`src/rtl/i2c_pkg.sv`:
```
// ============================================================================
// i2c_pkg
// ----------------------------------------------------------------------------
// Shared definitions for the I2C command sequencer:
//   - transaction mode codes driven on i2c_config (I2C_WAIT .. I2C_READ_DIRECTLY)
//   - bit offsets of the fields inside one 32-bit command-table entry
//   - the sequencer FSM state encoding (also exported on the debug port)
//   - small mode-classification helpers
// ============================================================================
package i2c_pkg;

   // Transaction modes. Anything above I2C_READ_DIRECTLY ends the table.
   localparam logic [7:0] I2C_WAIT             = 8'h00;
   localparam logic [7:0] I2C_WRITE_SINGLE     = 8'h01;
   localparam logic [7:0] I2C_WRITE_CONTINUOUS = 8'h02;
   localparam logic [7:0] I2C_WRITE_DIRECTLY   = 8'h03;
   localparam logic [7:0] I2C_READ_SINGLE      = 8'h04;
   localparam logic [7:0] I2C_READ_CONTINUOUS  = 8'h05;
   localparam logic [7:0] I2C_READ_DIRECTLY    = 8'h06;

   // Entry layout: {mode[7:0], dev[7:0], reg[7:0], data[7:0]}
   localparam int ENTRY_W  = 32;
   localparam int MODE_LSB = 24;
   localparam int DEV_LSB  = 16;
   localparam int REG_LSB  = 8;
   localparam int DATA_LSB = 0;

   typedef enum logic [3:0] {
      S_IDLE      = 4'd0,
      S_LOAD      = 4'd1,
      S_ISSUE     = 4'd2,
      S_WAIT_DONE = 4'd3,
      S_CHECK     = 4'd4,
      S_GAP       = 4'd5,
      S_VERIFY    = 4'd6,
      S_NEXT      = 4'd7,
      S_FINISH    = 4'd8,
      S_ERR       = 4'd9
   } seq_state_t;

   function automatic logic is_term_mode(input logic [7:0] m);
      return (m == I2C_WAIT) || (m > I2C_READ_DIRECTLY);
   endfunction

   function automatic logic is_read_mode(input logic [7:0] m);
      return (m >= I2C_READ_SINGLE) && (m <= I2C_READ_DIRECTLY);
   endfunction

endpackage

```
`src/rtl/i2c_done_sync.sv`:
```
// ============================================================================
// i2c_done_sync
// ----------------------------------------------------------------------------
// Brings the i2c_done level from the i2c_clk domain into clk_12m through a
// two-flop synchroniser and produces a one-cycle pulse on its rising edge.
// The pulse is visible in the cycle after the second flop updates, so the
// consumer acts on it three clk_12m edges after the input rises.
//
// Ports:
//   clk_12m  in   system clock
//   rst_n    in   asynchronous active-low reset
//   done_i   in   asynchronous done level
//   rise_o   out  one-cycle pulse on the synchronised rising edge
// ============================================================================
module i2c_done_sync (
   input  logic clk_12m,
   input  logic rst_n,
   input  logic done_i,
   output logic rise_o
);

   logic meta_q;
   logic sync_q;
   logic prev_q;

   always_ff @(posedge clk_12m or negedge rst_n) begin
      if (!rst_n) begin
         meta_q <= 1'b0;
         sync_q <= 1'b0;
         prev_q <= 1'b0;
      end else begin
         meta_q <= done_i;
         sync_q <= meta_q;
         prev_q <= sync_q;
      end
   end

   assign rise_o = sync_q & ~prev_q;

endmodule

```
`src/rtl/i2c_cmd_sequencer.sv`:
```
// ============================================================================
// i2c_cmd_sequencer
// ----------------------------------------------------------------------------
// Walks a flattened table of NUM_CMDS command entries and issues one I2C
// transaction per entry to the master logic. Failed transactions (NACK or
// timeout) are re-issued up to RETRY_MAX times; write-type entries are
// followed by GAP_CYC idle cycles (EEPROM write cycle); successful reads are
// presented on rd_data with a rd_valid pulse.
//
// Optional feature (compile-time macro I2C_SEQ_VERIFY_EN):
//   after a successful single write (0x01) and its gap, a single read of the
//   same dev/reg is issued; a read-back that differs from the written byte is
//   treated as a failure that consumes a retry and re-issues the write. The
//   verify read never pulses rd_valid. Without the macro writes simply
//   advance after the gap.
//
// Handshake with the master logic: i2c_go is a one-cycle request while the
// i2c_config/dev/reg/data registers are already stable; they stay stable
// until the next LOAD. The master answers by raising the i2c_done level
// (dropping it again when it sees the next go); i2c_nack and i2c_read_data
// must be held valid while i2c_done is high. Only the synchronised rising
// edge of i2c_done is acted upon.
//
// Ports:
//   clk_12m        in   12 MHz system clock
//   rst_n          in   asynchronous active-low reset
//   start          in   begin sequence at entry 0 (IDLE only)
//   cmd_table      in   32*NUM_CMDS flattened entries, entry k at [32k+31:32k]
//   i2c_config     out  mode to master (0x00 while idle)
//   i2c_dev_addr   out  7-bit slave address
//   i2c_reg_addr   out  register address
//   i2c_reg_data   out  write data
//   i2c_go         out  one-cycle transaction request
//   i2c_done       in   transaction-complete level (other clock domain)
//   i2c_nack       in   1 = slave did not acknowledge
//   i2c_read_data  in   read byte
//   rd_data        out  last captured read byte
//   rd_valid       out  one-cycle pulse when rd_data updates
//   rd_idx         out  entry index of rd_data
//   busy           out  high from start accept until FINISH/ERR
//   seq_done       out  sticky: all entries completed
//   seq_error      out  sticky: retries exhausted
//   err_idx        out  failing entry index
//   dbg_state      out  current FSM state (debug)
// ============================================================================
module i2c_cmd_sequencer
   import i2c_pkg::*;
#(
   parameter int NUM_CMDS    = 4,
   parameter int RETRY_MAX   = 3,
   parameter int TIMEOUT_CYC = 24000,
   parameter int GAP_CYC     = 60000
) (
   input  logic                        clk_12m,
   input  logic                        rst_n,
   input  logic                        start,
   input  logic [ENTRY_W*NUM_CMDS-1:0] cmd_table,
   output logic [7:0]                  i2c_config,
   output logic [6:0]                  i2c_dev_addr,
   output logic [7:0]                  i2c_reg_addr,
   output logic [7:0]                  i2c_reg_data,
   output logic                        i2c_go,
   input  logic                        i2c_done,
   input  logic                        i2c_nack,
   input  logic [7:0]                  i2c_read_data,
   output logic [7:0]                  rd_data,
   output logic                        rd_valid,
   output logic [3:0]                  rd_idx,
   output logic                        busy,
   output logic                        seq_done,
   output logic                        seq_error,
   output logic [3:0]                  err_idx,
   output seq_state_t                  dbg_state
);

   localparam int CNT_MAX = (TIMEOUT_CYC > GAP_CYC) ? TIMEOUT_CYC : GAP_CYC;
   localparam int CNT_W   = $clog2(CNT_MAX + 1);
   localparam int RTY_W   = $clog2(RETRY_MAX + 2);

   localparam logic [CNT_W-1:0] TMO_LAST  = CNT_W'(TIMEOUT_CYC - 1);
   localparam logic [CNT_W-1:0] GAP_LAST  = CNT_W'(GAP_CYC - 1);
   localparam logic [RTY_W-1:0] RETRY_LIM = RTY_W'(RETRY_MAX);
   localparam logic [4:0]       LAST_CNT  = 5'(NUM_CMDS);

   seq_state_t       state_q;
   logic [3:0]       idx_q;
   logic [RTY_W-1:0] retry_q;
   logic [CNT_W-1:0] cnt_q;
   logic [7:0]       mode_q;
   logic             fail_q;
   logic [7:0]       rbuf_q;

   logic [7:0]       cfg_q;
   logic [6:0]       dev_q;
   logic [7:0]       reg_q;
   logic [7:0]       data_q;
   logic             go_q;
   logic [7:0]       rd_data_q;
   logic             rd_valid_q;
   logic [3:0]       rd_idx_q;
   logic             busy_q;
   logic             done_q;
   logic             error_q;
   logic [3:0]       err_idx_q;

`ifdef I2C_SEQ_VERIFY_EN
   logic             verify_q;
`endif

   logic             done_rise;
   logic [31:0]      entry;
   logic [7:0]       entry_mode;
   logic             check_fail;
   logic             unused_dev_msb;

   i2c_done_sync u_done_sync (
      .clk_12m (clk_12m),
      .rst_n   (rst_n),
      .done_i  (i2c_done),
      .rise_o  (done_rise)
   );

   // Entry mux built from constant slices so an index beyond NUM_CMDS
   // can never address outside the table port.
   always_comb begin
      entry = '0;
      for (int k = 0; k < NUM_CMDS; k++) begin
         if (idx_q == 4'(k)) entry = cmd_table[ENTRY_W*k +: ENTRY_W];
      end
   end

   assign entry_mode     = entry[MODE_LSB +: 8];
   // Device address bit 7 carries no meaning on a 7-bit bus.
   assign unused_dev_msb = entry[DEV_LSB + 7];

`ifdef I2C_SEQ_VERIFY_EN
   // A verify read fails on NACK/timeout or on a read-back mismatch.
   assign check_fail = fail_q | (verify_q & (rbuf_q != data_q));
`else
   assign check_fail = fail_q;
`endif

   always_ff @(posedge clk_12m or negedge rst_n) begin
      if (!rst_n) begin
         state_q    <= S_IDLE;
         idx_q      <= '0;
         retry_q    <= '0;
         cnt_q      <= '0;
         mode_q     <= '0;
         fail_q     <= 1'b0;
         rbuf_q     <= '0;
         cfg_q      <= '0;
         dev_q      <= '0;
         reg_q      <= '0;
         data_q     <= '0;
         go_q       <= 1'b0;
         rd_data_q  <= '0;
         rd_valid_q <= 1'b0;
         rd_idx_q   <= '0;
         busy_q     <= 1'b0;
         done_q     <= 1'b0;
         error_q    <= 1'b0;
         err_idx_q  <= '0;
`ifdef I2C_SEQ_VERIFY_EN
         verify_q   <= 1'b0;
`endif
      end else begin
         go_q       <= 1'b0;
         rd_valid_q <= 1'b0;

         case (state_q)
            S_IDLE: begin
               if (start) begin
                  state_q   <= S_LOAD;
                  idx_q     <= '0;
                  retry_q   <= '0;
                  busy_q    <= 1'b1;
                  done_q    <= 1'b0;
                  error_q   <= 1'b0;
                  err_idx_q <= '0;
`ifdef I2C_SEQ_VERIFY_EN
                  verify_q  <= 1'b0;
`endif
               end
            end

            S_LOAD: begin
               if (is_term_mode(entry_mode)) begin
                  state_q <= S_FINISH;
                  cfg_q   <= I2C_WAIT;
                  busy_q  <= 1'b0;
                  done_q  <= 1'b1;
               end else begin
                  mode_q  <= entry_mode;
                  cfg_q   <= entry_mode;
                  dev_q   <= entry[DEV_LSB +: 7];
                  reg_q   <= entry[REG_LSB +: 8];
                  data_q  <= entry[DATA_LSB +: 8];
                  go_q    <= 1'b1;
                  state_q <= S_ISSUE;
               end
            end

            // i2c_go is high for exactly this one cycle.
            S_ISSUE: begin
               cnt_q   <= '0;
               state_q <= S_WAIT_DONE;
            end

            // A done edge on the last timeout cycle still counts as done.
            S_WAIT_DONE: begin
               if (done_rise) begin
                  fail_q  <= i2c_nack;
                  rbuf_q  <= i2c_read_data;
                  state_q <= S_CHECK;
               end else if (cnt_q == TMO_LAST) begin
                  fail_q  <= 1'b1;
                  state_q <= S_CHECK;
               end else begin
                  cnt_q <= cnt_q + CNT_W'(1);
               end
            end

            S_CHECK: begin
               if (check_fail) begin
                  if (retry_q < RETRY_LIM) begin
                     retry_q <= retry_q + RTY_W'(1);
                     go_q    <= 1'b1;
                     state_q <= S_ISSUE;
`ifdef I2C_SEQ_VERIFY_EN
                     // A failed verify re-issues the original write.
                     cfg_q    <= mode_q;
                     verify_q <= 1'b0;
`endif
                  end else begin
                     state_q   <= S_ERR;
                     err_idx_q <= idx_q;
                     error_q   <= 1'b1;
                     busy_q    <= 1'b0;
                     cfg_q     <= I2C_WAIT;
                  end
               end else
`ifdef I2C_SEQ_VERIFY_EN
               if (verify_q) begin
                  verify_q <= 1'b0;
                  state_q  <= S_NEXT;
               end else
`endif
               if (is_read_mode(mode_q)) begin
                  rd_data_q  <= rbuf_q;
                  rd_idx_q   <= idx_q;
                  rd_valid_q <= 1'b1;
                  state_q    <= S_NEXT;
               end else begin
                  cnt_q   <= '0;
                  state_q <= S_GAP;
               end
            end

            S_GAP: begin
               if (cnt_q == GAP_LAST) begin
`ifdef I2C_SEQ_VERIFY_EN
                  state_q <= (mode_q == I2C_WRITE_SINGLE) ? S_VERIFY : S_NEXT;
`else
                  state_q <= S_NEXT;
`endif
               end else begin
                  cnt_q <= cnt_q + CNT_W'(1);
               end
            end

`ifdef I2C_SEQ_VERIFY_EN
            S_VERIFY: begin
               cfg_q    <= I2C_READ_SINGLE;
               verify_q <= 1'b1;
               go_q     <= 1'b1;
               state_q  <= S_ISSUE;
            end
`endif

            S_NEXT: begin
               retry_q <= '0;
               if (({1'b0, idx_q} + 5'd1) == LAST_CNT) begin
                  state_q <= S_FINISH;
                  cfg_q   <= I2C_WAIT;
                  busy_q  <= 1'b0;
                  done_q  <= 1'b1;
               end else begin
                  idx_q   <= idx_q + 4'd1;
                  state_q <= S_LOAD;
               end
            end

            S_FINISH: state_q <= S_IDLE;
            S_ERR:    state_q <= S_IDLE;
            default:  state_q <= S_IDLE;
         endcase
      end
   end

   assign i2c_config   = cfg_q;
   assign i2c_dev_addr = dev_q;
   assign i2c_reg_addr = reg_q;
   assign i2c_reg_data = data_q;
   assign i2c_go       = go_q;
   assign rd_data      = rd_data_q;
   assign rd_valid     = rd_valid_q;
   assign rd_idx       = rd_idx_q;
   assign busy         = busy_q;
   assign seq_done     = done_q;
   assign seq_error    = error_q;
   assign err_idx      = err_idx_q;
   assign dbg_state    = state_q;

endmodule

```
`config.mk`:
```
export PLATFORM = asap7
export DESIGN_NAME = i2c_cmd_sequencer
export DESIGN_NICKNAME = d
export VERILOG_FILES = /design/src/rtl/i2c_pkg.sv /design/src/rtl/i2c_done_sync.sv /design/src/rtl/i2c_cmd_sequencer.sv
export SDC_FILE = /design/constraint.sdc
export NUM_CORES = 1
export LEC_CHECK = 0
export BUFFER_PORTS_ARGS = -buffer_cell BUFx2_ASAP7_75t_R
export CELL_PAD_IN_SITES_DETAIL_PLACEMENT = 1
export CELL_PAD_IN_SITES_GLOBAL_PLACEMENT = 2
export CORE_MARGIN = 3
export CORE_UTILIZATION = 33
export CORNER = BC
export DETAILED_ROUTE_END_ITERATION = 7
export PLACE_DENSITY = 0.83
export SLEW_MARGIN = 20
export SYNTH_ARGS = -nofsm -noshare
export SYNTH_HDL_FRONTEND = slang
export SYNTH_SLANG_ARGS = --single-unit
```
`constraint.sdc`:
```
# times in ps, capacitances in fF
create_clock -name clk_12m -period 340 [get_ports clk_12m]
set_input_delay 68 -clock clk_12m [delete_from_list [all_inputs] [get_ports clk_12m]]
set_output_delay 68 -clock clk_12m [all_outputs]
set_load 3 [all_outputs]
```
==> results of run 1 <==
-- layout by cell type, fill, tap and decap left out, types with 4 or more instances in the layout --
cell type | synthesis | routed
BUFx2 | 25 | 187
DFFASRHQNx1 | 94 | 94
TIEHIx1 | 1 | 94
INVx1 | 80 | 80
NAND2x1 | 52 | 52
AO21x1 | 49 | 49
OA21x2 | 48 | 48
NOR2x1 | 24 | 24
AO222x2 | 24 | 24
AND3x1 | 15 | 15
OR3x1 | 15 | 15
AND2x2 | 14 | 14
BUFx3 | 6 | 13
AND4x1 | 10 | 10
OAI21x1 | 10 | 10
OR4x1 | 11 | 10
OR2x2 | 9 | 9
OAI22x1 | 9 | 9
BUFx4 | 0 | 9
OR5x1 | 7 | 7
AOI21x1 | 6 | 6
TIELOx1 | 1 | 5
OA211x2 | 4 | 4
NAND3x1 | 4 | 4
AND5x1 | 4 | 4
AO221x1 | 4 | 4
-- per-layer routing --
metal	wire (um)	up-vias	GRT usage, %	part of all wire [%]
M1	-	2393	-	-
M2	999	3602	14.11	40
M3	978	417	10.33	40
M4	371	74	3.684	15
M5	122	0	2.385	4.9
M6	0	0	0	0
M7	0	-	0	0
-- sequential cells by signal (all words and copies together) (netlist names) --
name	count
rd_valid	1
seq_error	1
u_done_sync.prev_q	1
cnt_q	16
i2c_reg_data	8
check_fail	1
i2c_dev_addr	7
u_done_sync.sync_q	1
u_done_sync.meta_q	1
i2c_go	1
err_idx	4
i2c_reg_addr	8
rd_idx	4
rd_data	8
mode_q	8
idx_q	4
dbg_state	4
i2c_config	3
busy	1
retry_q	3
seq_done	1
rbuf_q	8
-- per-stage QoR --
| step | hold slack [ps] | util, % | area [um^2] |
|---|---|---|---|
| 2_1_floorplan | 30.83 | - | 84.14 |
| 3_3_place_gp | 31.50 | 42.00 | 98.42 |
| 3_5_place_dp | 32.19 | 42.00 | 98.42 |
| 4_1_cts | 11.73 | 42.99 | 100.7 |
| 5_1_grt | 10.85 | 42.99 | 100.7 |
| 6_report | 13.75 | 42.99 | 100.7 |
-- cell type report --
cell class / count / area, um^2
Fill cell: 1527 / 133.6
Multi-Input combinational cell: 343 / 36.64
Sequential cell: 94 / 35.63
Timing Repair Buffer: 201 / 14.92
Tie cell: 99 / 4.330
Inverter: 82 / 3.630
Tap cell: 112 / 3.266
Clock inverter: 7 / 1.414
Clock buffer: 9 / 0.9185
-- synthesized netlist by cell type (all sizes together) --
cell	number
AND2	17
AND3	16
AND4	10
AND5	4
AO21	51
AO22	3
AO221	6
AO222	24
AO31	3
AO32	2
AOI21	6
AOI22	1
BUF	39
DFFASRHQN	94
INV	82
NAND2	55
NAND3	4
NOR2	24
NOR3	1
OA21	48
OA211	4
OA31	1
OA33	1
OAI21	10
OAI22	9
OR2	9
OR3	15
OR4	11
OR5	7
TIEHI	1
TIELO	1
XNOR2	1
-- how the worst max path moves through the flow --
stage	endpoint	slack, ps	cells after the start
after CTS	i2c_reg_addr[4]	38	8
after detailed placement	i2c_reg_addr[4]	44	8
after global placement	i2c_reg_addr[4]	47	8
final	i2c_reg_addr[4]	35	8
after floorplan	cnt_q[13]	82	8
after global routing	i2c_reg_addr[4]	26	8
-- critical path: cells and delay by family (launching register included) --
| kind | cells | cell delay [ps] |
|---|---|---|
| AND/OR/NAND/NOR | 4 | 116 |
| buffers and inverters | 2 | 53 |
| AO/OA/AOI/OAI | 2 | 57 |
| flip-flops | 1 | 53 |
-- cell families (layout without fill, tap and decap cells) --
| kind of cell | count (synthesis) | in the layout |
|---|---|---|
| AOI/OAI and AO/OA | 169 | 169 |
| xor gates and xnor gates | 1 | 1 |
| buffers and inverters | 121 | 299 |
| DFF | 94 | 94 |
| other | 2 | 99 |
| and+or+nand+nor | 173 | 173 |
-- power by group through the flow --
stage	registers [W]	logic, W	clock network [W]
after detailed placement	0.000665	0.00115	0
after floorplan	0.000636	0.000966	0
after global placement	0.000662	0.00114	0
final	0.000652	0.00115	0.000253
after CTS	0.000653	0.00116	0.000259
after global routing	0.000662	0.00121	0.000271
==> flow_summary.ini, run 1 <==
[outcome]
status = finished, final reports clean

[floorplan]
dieArea_um2 = 464.8
io_pins = 197
rows = 56
die_w_um = 21.56
start_util_pct = 34.10
die_h_um = 21.56
core_um2 = 234.3

[final_layout]
area_growth_pct = 26.10
num_antenna_cells = 0
num-nets-final = 971
finalNonFillerCells = 947
drive_above_1_share_pct = 40.24

[sta]
slew_violations = 0
setup-tns-final_ps = 0
skew_ps = 4.953
period_share_pct = 89.69
max_slew.worst_pin.slew_ps = 135.9
max_freq_mhz = 3279
maxSlewHeadroom_pct = 57.53
hold_viol_final = 0
rsz0062_at_grt = no
min_period_ps = 304.9
setup_violations = 0
fin_ws_ps = 35.06

[synth]
synth_top_area_share_pct = 44.60
ys_types = 43
ys_top_cells_by_area = DFFASRHQNx1 45%, OA21x2 6.1%, NAND2x1 5.7%
synth_top_area_cell = DFFASRHQNx1
yosysWarnings = 1
synth_compound_area_share_pct = 25.00
syn_area_um2 = 79.90
synth_adder_area_share_pct = 0
synthSimpleGateAreaFrac_pct = 20.64
ys_ff_latch = 94
synthXorXnorAreaFrac_pct = 0.2007
seq_area_frac_synth_pct = 44.60
synthCells = 560
synth_comb_area_leader = compound AO/OA/AOI/OAI gates
syn_avg_cell_area_um2 = 0.1427

[critical_path]
crit_type = reg -> reg
worstPathArrival_ps = 343
startpoint = idx_q[2]
cp_slowest_cell = DFFASRHQNx1
slowest_delay_ps = 53
worst-path-max-fanout = 46
r2r_cells = 8
cp-start-kind = register
crit_chain = BUFx3 -> AND4x1 -> AO221x2 -> NOR3x1 -> OR4x2 -> BUFx6f -> NAND2x1 -> OA21x2
crit_path_end_kind = register
rr_endpoint = i2c_reg_addr[4]
required_ps = 378
regToRegStartpoint = idx_q[2]
regToRegSetupSlack_ps = 35

[drt]
drc = 0
dr.pass1.iters = 4
drt.antenna.violating_nets = 0
wirelength_um = 2473
first_iter_violations = 183
vias = 6486
viasPerCell = 6.849
wl_per_cell_um = 2.611

[pwr]
p_comb_share_pct = 55.9
pwr-share-clk_pct = 12.3
total_leakage_power_nw = 49.61
ir_worst_vdd_v = 0.004636
p_switching_w = 0.0008812
power.share.sequential_pct = 31.8
power_density_nw_per_um2 = 20380
cellInternalPower_w = 0.001172
power_w = 0.002053
switching_share_pct = 42.93

[worst_hold_path]
hold_path_depth = 1
hp-start = i2c_done
whs_endpoint = u_done_sync.meta_q
hp-class = in -> reg

[place]
hpwl_um = 2018
io_buffers = 187
placed_cells = 931
gp_congestion = 0.5537
dpl_worst_slack_ps = 43.96

[run]
cap_violations = 0

[cts]
cts.sinks = 94
cts_buffers = 9
cts_root_buffer = BUFx4
clkLatencyLatePin_ps = 52
cts_max_level = 3
clk_path_buf_depth = 2
ctsResizeCount = 0
clkTransAtPathRegs_ps = 25
postCtsSetupBuffers = 0
ctsHoldBuffers = 0
cts_tree = done

[global_routing]
grt_pass1_vias = 6109
grt_first_pass_wirelength_um = 3618
grt_max_degree = 47
grt_usage_pct = 6.156
grt_overflow = 0
Note: power is estimated with default switching activity, not from simulation.
==> inputs of run 2 (changes only) <==
--- a/config.mk
+++ b/config.mk
@@ -9,10 +9,10 @@
 export CELL_PAD_IN_SITES_DETAIL_PLACEMENT = 1
 export CELL_PAD_IN_SITES_GLOBAL_PLACEMENT = 2
 export CORE_MARGIN = 3
-export CORE_UTILIZATION = 33
+export CORE_UTILIZATION = 30
 export CORNER = BC
 export DETAILED_ROUTE_END_ITERATION = 7
-export PLACE_DENSITY = 0.83
+export PLACE_DENSITY = 0.8
 export SLEW_MARGIN = 20
 export SYNTH_ARGS = -nofsm -noshare
 export SYNTH_HDL_FRONTEND = slang
==> constraint.sdc (replaced) <==
# times in ps, capacitances in fF
create_clock -name clk_12m -period 250 [get_ports clk_12m]
set_input_delay 50 -clock clk_12m [delete_from_list [all_inputs] [get_ports clk_12m]]
set_output_delay 50 -clock clk_12m [all_outputs]
set_load 3 [all_outputs]
==> run 2 against run 1 <==
The run now ends with setup timing unresolved. Critical path depth rose by 2. Sequential share of layout area down 2.7 points. Clock power rose by 35%. Register-to-register slack lost 59 ps. Combinational power rose by 59%. Routed wire length rose by 3.6%. Cell area is 8.3% higher. Hold slack worse by 4.8 ps. Clock skew fell by 0.81 ps. Core utilization is 0.84 points lower. Highest routed layer unchanged.
==> flow_summary.ini, run 2 (synthesis results as in run 1) <==
[cts]
clkLatencyLatePin_ps = 50
cts_root_buffer = BUFx4
clk_path_buf_depth = 2
cts_max_level = 3
cts_buffers = 9
clkTransAtPathRegs_ps = 21
cts_tree = done
cts.sinks = 94

[pwr]
pwr-share-clk_pct = 11.1
p_comb_share_pct = 59.7
total_leakage_power_nw = 61.87
p_switching_w = 0.001267
ir_worst_vdd_v = 0.007450
power_density_nw_per_um2 = 28140
switching_share_pct = 41.24
power.share.sequential_pct = 29.2
cellInternalPower_w = 0.001805

[global_routing]
grt_overflow = 0
grt_max_degree = 39
grt_pass1_vias = 5979
grt_first_pass_wirelength_um = 3689
grt_usage_pct = 5.888

[critical_path]
rr_endpoint = i2c_dev_addr[1]
crit_end = i2c_dev_addr[1]
worst-path-max-fanout = 5
required_ps = 287
cp_slowest_cell = DFFASRHQNx1
cp-start-kind = register
crit_chain = BUFx3 -> AND5x2 -> AO31x2 -> AO221x2 -> AND3x1 -> OR4x2 -> BUFx6f -> BUFx12f -> NAND2x2 -> OA21x2
path_buf_inv = 3
r2r_cells = 10
crit_family = simple AND/OR/NAND/NOR gates
crit_path_end_kind = register
path_depth = 10
regToRegStartpoint = idx_q[0]
worstPathArrival_ps = 311
startpoint = idx_q[0]
crit_type = reg -> reg
regToRegSetupSlack_ps = -24
slowest_delay_ps = 57

[drt]
first_iter_violations = 171
drt.antenna.violating_nets = 0
vias = 6517
wl_per_cell_um = 2.533
wirelength_um = 2561
drc = 0
viasPerCell = 6.446
dr.pass1.iters = 4

[final_layout]
seqCellArea_um2 = 35.63
num_antenna_cells = 0
drive_above_1_share_pct = 47.37
final_cell_mix = 190 x BUFx2, 94 x DFFASRHQNx1, 94 x TIEHIx1
regMostFlops = cnt_q
num-nets-final = 1029
multiInputGateArea_um2 = 39.10
largest_register_ffs = 16
final.fill_count = 1655
layout_commonest_cell = BUFx2
finalNonFillerCells = 1011
post-route-util_pct = 42.15
area_growth_pct = 36.61

[worst_hold_path]
hp-class = in -> reg
hold_path_depth = 2

[sta]
rsz0062_at_grt = yes
fin_ws_ps = -23.65
hold_viol_final = 0
hold_ws_ps = 8.959
max_slew.worst_pin.slew_ps = 84.92
slew_violations = 0
skew_ps = 4.145
period_share_pct = 109.5
min_period_ps = 273.7
setup-tns-final_ps = -592.6
setup_violations = 37
max_freq_mhz = 3654
maxSlewHeadroom_pct = 73.46

[floorplan]
io_pins = 197
rows = 59
dieArea_um2 = 498.1
start_util_pct = 30.86
die_w_um = 22.32
core_um2 = 258.9
die_h_um = 22.32

[outcome]
status = finished with violations
violations = setup timing

[place]
hpwl_um = 2055
dpl_worst_slack_ps = -18.40
placed_cells = 981
gp_congestion = 0.5514
io_buffers = 187

[run]
cap_violations = 0
==> run 2: cell types whose count changed in the layout (fill, tap and decap cells not counted), moves of 2 or more <==
cell          before  now
BUFx3             13   56
NAND2x1           52   26
NAND2x2            3   29
AND2x2            14    9
AND2x4             3    8
BUFx12f            0    5
BUFx6f             1    6
BUFx2            187  190
AND5x1             4    2
AND5x2             0    2
CKINVDCx6p67       2    0
==> run 2: repair_timing <==
item | in CTS | in global routing
hold endpoints to repair | 1 | 1
setup buffers | 3 | 4
resized for setup | 9 | 13
pin swaps | 1 | 3
cloned | 2 | 3
hold buffers | 1 | 1
endpoints found under the setup margin | 33 | 45
==> run 2: metal layers <==
layer	GRT usage, %	routed length (um)
M6	0	0
M3	9.150	964
M4	4.656	403
M7	0	0
M2	14.21	1136
M5	1.246	57
==> run 2: power groups by stage <==
stage	Clock [W]	Sequential (W)	Combinational (W)
floorplan	0	0.000890	0.00136
global placement	0	0.000911	0.00176
detailed placement	0	0.000913	0.00176
CTS	0.000350	0.000898	0.00181
global route	0.000366	0.000910	0.00192
finish	0.000342	0.000896	0.00183
==> run 2: metrics by stage <==
stage	area [um^2]	power, W
6_report	109.1	0.003072
5_1_grt	109.1	0.003200
4_1_cts	107.6	0.003057
3_5_place_dp	104.2	0.002676
3_3_place_gp	104.2	0.002667
2_1_floorplan	85.64	0.002247
==> run 2: layout make-up <==
cell class              instances  area share, %
repair buffers                258          19.32
inverters                      82          3.340
multi-input cells             344          35.83
clock inverters                 5         0.6278
tie cells                      99          3.967
flip-flops and latches         94          32.65
well taps                     118          3.153
clock buffers                  11          1.122
==> run 2: worst min-delay path by stage <==
stage                                   from  slack, ps            endpoint
after floorplan           u_done_sync.meta_q         31  u_done_sync.sync_q
after global placement    u_done_sync.meta_q         31  u_done_sync.sync_q
after detailed placement  u_done_sync.meta_q         32  u_done_sync.sync_q
after CTS                              rst_n          1     i2c_reg_addr[6]
after global routing        i2c_read_data[2]          4           rbuf_q[2]
final                               i2c_done          9  u_done_sync.meta_q
==> inputs of run 3 (changes only) <==
--- a/config.mk
+++ b/config.mk
@@ -9,10 +9,10 @@
 export CELL_PAD_IN_SITES_DETAIL_PLACEMENT = 1
 export CELL_PAD_IN_SITES_GLOBAL_PLACEMENT = 2
 export CORE_MARGIN = 3
-export CORE_UTILIZATION = 30
+export CORE_UTILIZATION = 33
 export CORNER = BC
 export DETAILED_ROUTE_END_ITERATION = 7
-export PLACE_DENSITY = 0.8
+export PLACE_DENSITY = 0.83
 export SLEW_MARGIN = 20
 export SYNTH_ARGS = -nofsm -noshare
 export SYNTH_HDL_FRONTEND = slang
==> constraint.sdc (replaced) <==
# times in ps, capacitances in fF
create_clock -name clk_12m -period 270 [get_ports clk_12m]
set_input_delay 54 -clock clk_12m [delete_from_list [all_inputs] [get_ports clk_12m]]
set_output_delay 54 -clock clk_12m [all_outputs]
set_load 3 [all_outputs]
==> run 3 against run 2 <==
Cell count down 3.1%. The run still ends with setup timing unresolved. Cell area down 4.1%. Critical path depth down 1. Via count down 0.32%.
==> flow_summary.ini, run 3 (synthesis results as in run 1) <==
[pwr]
switching_share_pct = 42.19
total_leakage_power_nw = 54.41
cellInternalPower_w = 0.001567
power.share.sequential_pct = 30.5
power_density_nw_per_um2 = 25900
ir_worst_vdd_v = 0.006436
power_w = 0.002711
p_comb_share_pct = 57.5
pwr-share-clk_pct = 12.0
p_switching_w = 0.001144

[floorplan]
die_w_um = 21.56
core_um2 = 234.3
dieArea_um2 = 464.8
die_h_um = 21.56
rows = 56
start_util_pct = 34.10
io_pins = 197

[place]
post_dp_cell_area_um2 = 100.8
gp_congestion = 0.5575
hpwl_um = 2054
io_buffers = 187

[critical_path]
required_ps = 308
slowest_delay_ps = 57
regToRegSetupSlack_ps = -2
cp-start-kind = register
cp_slowest_cell = DFFASRHQNx1
worst-path-max-fanout = 24
path_buf_inv = 2
crit_family = simple AND/OR/NAND/NOR gates
crit_path_end_kind = register
crit_type = reg -> reg
crit_chain = BUFx3 -> AND5x1 -> AO31x2 -> AO221x2 -> AND3x4 -> OR4x2 -> BUFx12f -> NAND2x1 -> OA21x2
worstPathArrival_ps = 310

[drt]
wirelength_um = 2487
dr.pass1.iters = 3
drc = 0
first_iter_violations = 153
routedLengthm2_um = 1016
vias = 6496
wl_m3_um = 998
wl_m4_um = 349
drt.antenna.violating_nets = 0
viasPerCell = 6.629
wl_per_cell_um = 2.538

[sta]
rsz0062_at_grt = yes
max_slew.worst_pin.slew_ps = 129.9
setup_violations = 12
min_period_ps = 271.7
fin_ws_ps = -1.676
max_freq_mhz = 3681
skew_ps = 4.709
maxSlewHeadroom_pct = 59.41
hold_viol_final = 0
period_share_pct = 100.6
slew_violations = 0

[global_routing]
grt_overflow = 0
grt_usage_pct = 6.240
grt_pass1_vias = 6223
grt_first_pass_wirelength_um = 3669
grt_max_degree = 35

[final_layout]
regMostFlops = cnt_q
area_growth_pct = 31.00
num_antenna_cells = 0
largest_register_ffs = 16
fin_area_um2 = 104.7
drive_above_1_share_pct = 42.97
layout_commonest_cell = BUFx2
final_cell_mix = 188 x BUFx2, 94 x DFFASRHQNx1, 94 x TIEHIx1
final.fill_count = 1579
num-nets-final = 1004

[run]
cap_violations = 0

[cts]
clkTransAtPathRegs_ps = 26
cts.sinks = 94
cts_tree = done
cts_buffers = 9
cts_root_buffer = BUFx4
clkLatencyLatePin_ps = 53
clk_path_buf_depth = 2
cts_max_level = 3

[worst_hold_path]
hp-class = in -> reg

[outcome]
status = finished with violations
violations = setup timing
[run 3: cell count changes in the layout (fill, tap and decap cells not counted), sizes merged]
cell / delta
BUF: -26
CKINVDC: +4
INV: -2
AND2: -1
[run 3: layer usage]
layer / GRT usage, % / vias up / share of wire (%)
M2: 14.23 / 3610 / 41
M1: - / 2459 / -
M6: 0 / 0 / 0
M4: 3.818 / 71 / 14
M7: 0 / - / 0
M5: 2.411 / 2 / 4.9
M3: 10.48 / 354 / 40
[run 3: cell type report]
class                           instances  area [um^2]  share of cell area (%)
Clock buffer                            9       0.9185                  0.8776
Timing Repair Buffer                  234        18.25                   17.44
Sequential cell                        94        35.63                   34.04
Inverter                               82        3.630                   3.468
Tap cell                              112        3.266                   3.120
Tie cell                               99        4.330                   4.137
Multi-Input combinational cell        343        36.80                   35.16
Clock inverter                          7        1.837                   1.755
[run 3: through the flow]
step,utilization [%],TNS (ps),setup WS (ps),hold slack [ps],std cells
floorplan,-,0,11.92,30.83,657
global placement,43.03,0,2.389,31.30,956
detailed placement,43.03,-33.45,-4.909,32.11,956
CTS,44.29,-9.938,-2.691,8.935,974
global route,44.67,-149.5,-8.496,7.011,980
finish,44.67,-6.923,-1.676,10.92,980
[run 3: worst paths after layout]
path | start | to | cells after the start
max in group asynchronous | rst_n | dbg_state[3] | 2
worst min register to register | u_done_sync.meta_q | u_done_sync.sync_q | 1
worst max-delay path | idx_q[0] | i2c_reg_addr[6] | 9
min in group asynchronous | rst_n | i2c_reg_addr[6] | 1
worst min-delay path | i2c_read_data[2] | rbuf_q[2] | 2
worst max register to register | idx_q[0] | i2c_reg_addr[6] | 9
[run 3: power groups by stage]
stage | logic, W | clock network, W | registers [W]
after floorplan | 0.00122 | 0 | 0.000801
after global placement | 0.00152 | 0 | 0.000838
after detailed placement | 0.00153 | 0 | 0.000843
after CTS | 0.00154 | 0.000333 | 0.000829
after global routing | 0.00163 | 0.000347 | 0.000840
final | 0.00156 | 0.000325 | 0.000827
[run 3: timing repair]
| action | CTS | global route |
|---|---|---|
| hold buffers | 1 | 0 |
| setup buffers | 1 | 6 |
| resized for setup | 2 | 3 |
| endpoints found under the setup margin | 27 | 27 |
| hold endpoints to repair | 1 | 0 |
